<file path="src/rtl/n_any_gate_pkg.sv">
// Shared definitions for the selectable N-input reduction gate.
// Select encodings and their width are used by the top and the reduction core.
package n_any_gate_pkg;

    localparam int GATE_SEL_W = 2;

    typedef enum logic [GATE_SEL_W-1:0] {
        GATE_AND  = 2'b00,
        GATE_XOR  = 2'b01,
        GATE_XNOR = 2'b10,
        GATE_OR   = 2'b11
    } gate_sel_e;

endpackage

</file>
<file path="src/rtl/n_any_gate_reduce.sv">
// Combinational core: reduces all N input bits with the selected operation.
// Every select encoding is meaningful, so the case is full without a default.
module n_any_gate_reduce
    import n_any_gate_pkg::*;
#(
    parameter int N = 2
) (
    input  logic [N-1:0]          gate_in_i,
    input  logic [GATE_SEL_W-1:0] gate_select_i,
    output logic                  result_o
);

    always_comb begin
        result_o = 1'b0;
        case (gate_sel_e'(gate_select_i))
            GATE_AND:  result_o = &gate_in_i;
            GATE_XOR:  result_o = ^gate_in_i;
            GATE_XNOR: result_o = ~^gate_in_i;
            GATE_OR:   result_o = |gate_in_i;
        endcase
    end

endmodule

</file>
<file path="src/rtl/n_any_gate.sv">
// Registered N-input selectable gate with a one-cycle valid flag.
// The result register holds its value between accepted samples; only the flag drops.
module n_any_gate
    import n_any_gate_pkg::*;
#(
    parameter int N = 2
) (
    input  logic                  clk,
    input  logic                  rst_n,
    input  logic                  in_valid,
    input  logic [N-1:0]          gate_in,
    input  logic [GATE_SEL_W-1:0] gate_select,
    output logic                  gate_out,
    output logic                  out_valid
);

    logic reduce_result;
    logic gate_out_q;
    logic gate_out_d;
    logic out_valid_q;
    logic out_valid_d;

    n_any_gate_reduce #(
        .N (N)
    ) u_reduce (
        .gate_in_i     (gate_in),
        .gate_select_i (gate_select),
        .result_o      (reduce_result)
    );

    always_comb begin
        gate_out_d  = gate_out_q;
        out_valid_d = in_valid;
        if (in_valid) begin
            gate_out_d = reduce_result;
        end
    end

    always_ff @(posedge clk) begin
        if (!rst_n) begin
            gate_out_q  <= 1'b0;
            out_valid_q <= 1'b0;
        end else begin
            gate_out_q  <= gate_out_d;
            out_valid_q <= out_valid_d;
        end
    end

    assign gate_out  = gate_out_q;
    assign out_valid = out_valid_q;

endmodule

</file>
<file path="config.mk">
export PLATFORM = asap7
export DESIGN_NAME = n_any_gate
export DESIGN_NICKNAME = d
export VERILOG_FILES = /design/src/rtl/n_any_gate_pkg.sv /design/src/rtl/n_any_gate_reduce.sv /design/src/rtl/n_any_gate.sv
export SDC_FILE = /design/constraint.sdc
export NUM_CORES = 1
export LEC_CHECK = 0
export BUFFER_PORTS_ARGS = -buffer_cell BUFx4_ASAP7_75t_R
export CAP_MARGIN = 20
export CORE_AREA = 1 1 5.1 5.3
export CORNER = BC
export CTS_CLUSTER_SIZE = 8
export DETAILED_ROUTE_END_ITERATION = 8
export DIE_AREA = 0 0 6.1 6.3
export RECOVER_POWER = 100
export SYNTH_ARGS = -nofsm -noshare
export SYNTH_HDL_FRONTEND = slang
export SYNTH_HIERARCHICAL = 1
export SYNTH_MINIMUM_KEEP_SIZE = 0
export SYNTH_SLANG_ARGS = --single-unit
</file>
<file path="constraint.sdc">
# times in ps, capacitances in fF
create_clock -name clk -period 105 [get_ports clk]
set_input_delay 15.75 -clock clk [delete_from_list [all_inputs] [get_ports clk]]
set_output_delay 15.75 -clock clk [all_outputs]
set_load 5 [all_outputs]
</file>
==> results of run 1 <==
==> power groups by stage <==
stage,Sequential (mW),Clock [mW],Combinational [mW]
2_1_floorplan,0.0324,0,0.0150
3_3_place_gp,0.0324,0,0.0296
3_5_place_dp,0.0324,0,0.0297
4_1_cts,0.0319,0.0543,0.0318
5_1_grt,0.0320,0.0562,0.0329
6_report,0.0319,0.0530,0.0316
==> layout by cell type, fill, tap and decap left out <==
master,count
AO21x1,1
BUFx4f,1
NAND3x1,1
DFFHQNx1,2
OA211x2,1
INVx1,3
OR2x2,1
XNOR2x2,1
BUFx3,1
OA21x2,1
BUFx4,7
OR3x2,1
AND2x2,2
NOR2x1,1
BUFx2,3
==> registers in the layout (all words and copies together) (netlist names) <==
register   flops
out_valid      1
gate_out       1
==> path summary, 6_finish.rpt <==
check / start / endpoint / slack [ps] / cells past startpoint
worst min register to register: gate_out / gate_out / 62 / 3
worst min-delay path: rst_n / gate_out / 9 / 2
worst max-delay path: gate_out / gate_out / 3 / 2
worst max register to register: gate_out / gate_out / 21 / 3
==> per-layer routing <==
metal / routed length [um] / share of wire / GRT usage
M7: 0 / 0 / 0
M6: 0 / 0 / 0
M5: 2 / 0.056 / 0.0196
M4: 9 / 0.25 / 0.0206
M3: 11 / 0.31 / 0.0163
M2: 12 / 0.33 / 0.0235
==> area by class of cell <==
type	count	area, um2	share of cell area
well taps	30	0.875	0.230
multi-input cells	10	1.08	0.284
clock buffers	3	0.219	0.0575
inverters	3	0.131	0.0345
repair buffers	9	0.919	0.241
flip-flops and latches	2	0.583	0.153
==> logic make-up (layout without fill, tap and decap cells) <==
| kind of cell | Yosys count | after routing |
|---|---|---|
| flops | 2 | 2 |
| buf+inv | 3 | 15 |
| compound gates | 3 | 3 |
| simple gates | 6 | 6 |
| xor+xnor | 1 | 1 |
==> metrics by stage <==
| step | total power [mW] | worst slack [ps] | utilization | std cells | hold slack, ps |
|---|---|---|---|---|---|
| after floorplan | 0.0474 | 1.58 | - | 15 | 16.0 |
| after global placement | 0.0620 | -19.4 | 0.212 | 53 | 34.4 |
| after detailed placement | 0.0621 | -20.1 | 0.212 | 53 | 34.4 |
| after CTS | 0.118 | 2.68 | 0.232 | 57 | 8.73 |
| after global routing | 0.121 | 0.237 | 0.232 | 57 | 8.36 |
| final | 0.116 | 3.13 | 0.232 | 57 | 9.12 |
==> repair_timing <==
| action | CTS | global route |
|---|---|---|
| setup buffers | 1 | 0 |
| resized for setup | 1 | 0 |
| setup endpoints to repair | 1 | 0 |
| hold buffers | 0 | 0 |
==> critical path, stage by stage (launching register included) <==
cell	delay, ps
DFFHQNx1	37
INVx1	8
BUFx4f	16
==> reports/metrics.cfg, run 1 <==
[cells_and_area]
drive_gt1_frac=0.704
layout.filler_cells=88
n_antenna_cell=0
design_area_um2=3.81
fin_nets=36
area_growth_pct=112

[timing]
fin_crit_ps=102
slew_violations=0
relSlewSlack=0.946
clock_skew_ps=0
hold_violations=0
fin_crit_sh=0.970
rsz0062_at_grt=false
worst_pin_slew_ps=17.4
finalSetupTns_ps=0
setup_viol=0
fmax_ghz=9.82

[floorplanning]
die_area_um2=38.4
die_x_um=6.10
core_um2=16.4
start_util=0.109
num_io_pins=9
die_height_um=6.30
rows=15

[logic_synthesis]
netlist_area_um2=1.79
yosys_warnings=33
synth_top_area_cell=DFFHQNx1
synth_simple_gate_area_share=0.341
syn_avg_cell_area_um2=0.120
yosysTopAreaCellShare=0.325
yosys.cell_count.top_type=INVx1
synth_commonest_cells=INVx1, AND2x2, DFFHQNx1
ys_async_sr_fraction=0
synth_seq_cells=2
ys_seq_area_frac=0.325
synth.net_count=22
synthAdderAreaFrac=0
netlist_instances=15
synthXorXnorAreaFrac=0.0894
synth_comb_area_leader=simple AND/OR/NAND/NOR gates
synth.distinct_cells=11
synth_flop_cell=DFFHQNx1
synthTopCellsByArea=DFFHQNx1, AND2x2, NAND3x1
synth-compound-area-share=0.171

[setup_path]
arrival_ps=86
criticalPathCategory=reg -> out
startpoint_type=register
end_kind=output pin
cp.required_ps=89
cp_max_fo=2

[power]
p_seq_frac=0.274
switching_share=0.240
clkPwrFrac=0.455
p_leak_nw=2.14
p_per_area_nw_per_um2=30600
p_switching_uw=28.0
combPwrFrac=0.271
intPower_uw=88.5
peakVddDrop_mv=4.77

[run_status]
status=finished clean

[global_routing]
globalRoute.totalOverflow=0
grt_max_degree=5
track_usage=0.0152
first_global_vias=163
grt_pass1_wl_um=60

[placement]
numPortBuffers=8
place_congestion=0.462
dpl_cell_area_um2=3.48

[detailed_routing]
ant_nets=0
postRouteWirelength_um=36
drc=0
drt_iter0_drc=3
wl_per_cell_um=0.632
viasPerCell=2.86
vias=163
drt_pass1_iterations=3

[clocking]
ctsHtreeMaxLevel=1
clockRootBuffer=BUFx2
cts_buffer_depth=2
cts_buffers=3
clk_pin_slew_worst_paths_ps=5
clkSinkCount=2
clock_latency_ps=24
cts_tree=built

[job]
maxCapViolCount=0

[worst_hold_path]
worst_hold_path_type=in -> reg

Power figures use the tool's default switching activity.
==> run 2, diff against run 1 <==
- SETUP_SLACK_MARGIN: default -> 20.0
==> run 2 against run 1 <==
- clock power down 2%
- core utilization up 2.3 points
- clock-buffer cell count did not move
- largest cell class is now non-clock buffers
- first-iteration DRC count grew to 2.7 times the previous value
==> reports/metrics.cfg, run 2 (synthesis gave the netlist of run 1 again) <==
[run_status]
status=finished clean

[timing]
setup_viol=0
clock_skew_ps=0
fmax_ghz=9.84
finalSetupTns_ps=0
worst_pin_slew_ps=17.7
hold_violations=0
rsz0062_at_grt=true
fin_crit_ps=102
slew_violations=0
fin_crit_sh=0.968
relSlewSlack=0.945

[floorplanning]
core_um2=16.4
rows=15
die_height_um=6.30
start_util=0.109
die_x_um=6.10
num_io_pins=9
die_area_um2=38.4

[cells_and_area]
design_area_um2=4.18
finalNonFillerCells=58
area_growth_pct=133
layout_common_cells=INVx1, BUFx2, BUFx6f, BUFx4
drive_gt1_frac=0.714
layout.filler_cells=92
fin_nets=37
n_antenna_cell=0

[setup_path]
cp.required_ps=89
startpoint_type=register
criticalPathCategory=reg -> out
rrSetupSlack_ps=9
reg2regPathDepth=4
r2r-end=gate_out
arrival_ps=86
cp_max_fo=2
crit_path_start=gate_out
worstReg2RegStart=gate_out
end_kind=output pin

[global_routing]
grtUsagem2=0.0286
grt_use_m3=0.0179
grtUsagem4=0.0218
track_usage=0.0156
grt_pass1_wl_um=65
top_usage_layer=M2
first_global_vias=154
globalRoute.totalOverflow=0
grt_max_degree=5

[clocking]
cts_buffers=3
clockRootBuffer=BUFx2
clock_latency_ps=24
cts_tree=built
clkSinkCount=2
cts_buffer_depth=2
ctsHtreeMaxLevel=1
clk_pin_slew_worst_paths_ps=5

[job]
maxCapViolCount=0

[power]
peakVddDrop_mv=4.72
intPower_uw=93.8
clkPwrFrac=0.428
p_switching_uw=27.6
p_leak_nw=2.61
p_seq_frac=0.262
finalPower_uw=121
combPwrFrac=0.310
p_per_area_nw_per_um2=29000
switching_share=0.228

[placement]
dpl_cell_area_um2=3.48
place_congestion=0.458
numPortBuffers=8
dp.cells=53

[detailed_routing]
drt_iter0_drc=8
ant_nets=0
vias=164
postRouteWirelength_um=37
drc=0
wl_per_cell_um=0.638
viasPerCell=2.83
drt_pass1_iterations=2

[worst_hold_path]
worst_hold_path_type=in -> reg
whs_endpoint=gate_out
hold_start=rst_n
hold_depth=2

## run 2: cell count changes in the layout (fill, tap and decap cells not counted)
cell     before  now
BUFx4         7    3
BUFx12f       0    1
BUFx6f        0    3
BUFx3         1    2
## run 2: critical path, cell delays in order, from the launching register on
cell	delay [ps]
DFFHQNx1	37
INVx1	9
BUFx6f	15
## run 2: power by group through the flow
| stage | registers (mW) | clock network [mW] | logic (mW) |
|---|---|---|---|
| 6_report | 0.0319 | 0.0520 | 0.0377 |
| 2_1_floorplan | 0.0324 | 0 | 0.0150 |
| 3_5_place_dp | 0.0324 | 0 | 0.0297 |
| 3_3_place_gp | 0.0325 | 0 | 0.0295 |
| 5_1_grt | 0.0319 | 0.0560 | 0.0387 |
| 4_1_cts | 0.0318 | 0.0530 | 0.0363 |
## run 2: per-stage QoR
step / hold WS [ps] / util / worst slack [ps]
6_report: 9.61 / 0.255 / 3.36
5_1_grt: 8.21 / 0.255 / 0.250
4_1_cts: 8.99 / 0.250 / 3.84
3_5_place_dp: 34.2 / 0.212 / -20.3
3_3_place_gp: 34.5 / 0.212 / -20.1
2_1_floorplan: 16.0 / - / 1.59
## run 2: worst max-delay path by stage
stage / end / slack, ps
2_1_floorplan: gate_out / 2
3_3_place_gp: gate_out / -20
3_5_place_dp: gate_out / -20
4_1_cts: gate_out / 4
5_1_grt: gate_out / 0.3
6_report: gate_out / 3
## run 2: metal layers
metal / wire length (um) / part of all wire
M5: 1 / 0.027
M3: 12 / 0.32
M4: 5 / 0.14
M6: 0 / 0
M7: 0 / 0
M2: 17 / 0.46
## run 2: final cells by class
type / instances / area (um2) / area share
Multi-Input combinational cell: 10 / 1.08 / 0.258
Timing Repair Buffer: 10 / 1.30 / 0.310
Clock buffer: 3 / 0.219 / 0.0523
Sequential cell: 2 / 0.583 / 0.139
Inverter: 3 / 0.131 / 0.0314
Tap cell: 30 / 0.875 / 0.209
## run 2: what timing repair did
action | in CTS | in global routing
setup buffers | 1 | 1
endpoints found under the setup margin | 3 | 3
pin swaps | 5 | 2
hold buffers | 0 | 0
hold endpoints to repair | 0 | 0
resized for setup | 10 | 0
==> run 3, diff against run 2 <==
- PLACE_DENSITY_LB_ADDON: default -> 0.1
- clock period: 105 -> 131 ps (I/O delays scaled with it)
==> run 3 against run 2 <==
- final area decreased by 8.0%
- critical path depth unchanged
- clock skew unchanged
- setup slack improved by 20 ps
- critical endpoint unchanged
==> reports/metrics.cfg, run 3 (synthesis gave the netlist of run 1 again) <==
[placement]
numPortBuffers=8
dp_hpwl_um=31.8
place_congestion=0.457

[floorplanning]
die_height_um=6.30
num_io_pins=9
core_um2=16.4
die_area_um2=38.4
start_util=0.109
die_x_um=6.10
rows=15

[worst_hold_path]
worst_hold_path_type=in -> reg
hold_start=rst_n

[detailed_routing]
drt_pass1_iterations=2
drc=0
postRouteWirelength_um=38
viasPerCell=2.76
ant_nets=0
vias=160
wl_per_cell_um=0.655
drt_iter0_drc=5

[timing]
hold_violations=0
finalSetupTns_ps=0
relSlewSlack=0.941
rsz0062_at_grt=false
fin_crit_ps=108
fin_crit_sh=0.821
clock_skew_ps=0
slew_violations=0
setup_viol=0
holdWs_ps=13.2
fmax_ghz=9.30
worst_pin_slew_ps=19.0

[setup_path]
worstReg2RegStart=gate_out
end_kind=output pin
startpoint_type=register
cp_max_fo=2
criticalPathCategory=reg -> out
crit_path_start=gate_out
arrival_ps=88
cp.required_ps=111

[global_routing]
globalRoute.totalOverflow=0
first_global_vias=159
track_usage=0.0142
grt_max_degree=5
grt_pass1_wl_um=64

[cells_and_area]
multi_input_area_um2=1.08
drive_gt1_frac=0.714
area_growth_pct=115
regArea_um2=0.583
layout_common_cells=BUFx4, BUFx2, INVx1
layout_commonest_cell=BUFx4
n_antenna_cell=0
fin_nets=37
layout.filler_cells=76

[power]
p_leak_nw=2.20
p_per_area_nw_per_um2=24500
peakVddDrop_mv=5.93

[clocking]
clockRootBuffer=BUFx2
cts_buffers=3
cts_tree=built
ctsHoldBuffers=0
ctsHtreeMaxLevel=1
clk_pin_slew_worst_paths_ps=5
clkSinkCount=2
cts_buffer_depth=2
clock_latency_ps=24

[job]
maxCapViolCount=0

[run_status]
status=finished clean

[run 3: cell count changes in the layout (fill, tap and decap cells not counted)]
cell     delta
BUFx4       +4
BUFx6f      -3
BUFx12f     -1
BUFx2       +1
BUFx4f      -1
[run 3: cell type report]
class / instances / area share
timing repair buffer: 10 / 0.250
inverter: 3 / 0.0341
tap: 30 / 0.227
sequential: 2 / 0.152
clock buffer: 3 / 0.0568
multi-input combinational: 10 / 0.280
[run 3: report_power, final]
group / switching (mW) / internal (mW)
Sequential: 0.000680 / 0.0249
Combinational: 0.00935 / 0.0166
Clock: 0.0128 / 0.0299
[run 3: worst paths after layout]
kind                            slack (ps)        to  cells after the start
worst max-delay path                    23  gate_out                      2
worst min-delay path                    13  gate_out                      2
worst max register to register          34  gate_out                      4
worst min register to register          73  gate_out                      4
[run 3: stage by stage]
step | utilization | cells | total power [mW] | cell area, um2 | setup slack, ps
detailed placement | 0.212 | 53 | 0.0500 | 3.48 | -2.46
finish | 0.235 | 58 | 0.0942 | 3.85 | 23.4
floorplan | - | 15 | 0.0380 | 1.79 | 20.6
global route | 0.235 | 58 | 0.0975 | 3.85 | 20.5
global placement | 0.212 | 53 | 0.0499 | 3.48 | -1.99
CTS | 0.231 | 57 | 0.0943 | 3.79 | 20.5
[run 3: per-layer routing]
layer	global-route usage	wire (um)	vias up
M3	0.0155	13	9
M5	0.0131	0	0
M7	0	0	-
M1	-	-	74
M4	0.0149	7	0
M2	0.0306	18	77
M6	0	0	0
[run 3: what timing repair did]
action | 4_1_cts | 5_1_grt
hold endpoints to repair | 0 | 0
gates resized for setup | 0 | 1
endpoints found under the setup margin | 1 | 1
setup buffers | 1 | 1
[run 3: critical path, cell delays in order, from the launching register on]
cell	delay, ps
DFFHQNx1	36
INVx1	8
BUFx2	19
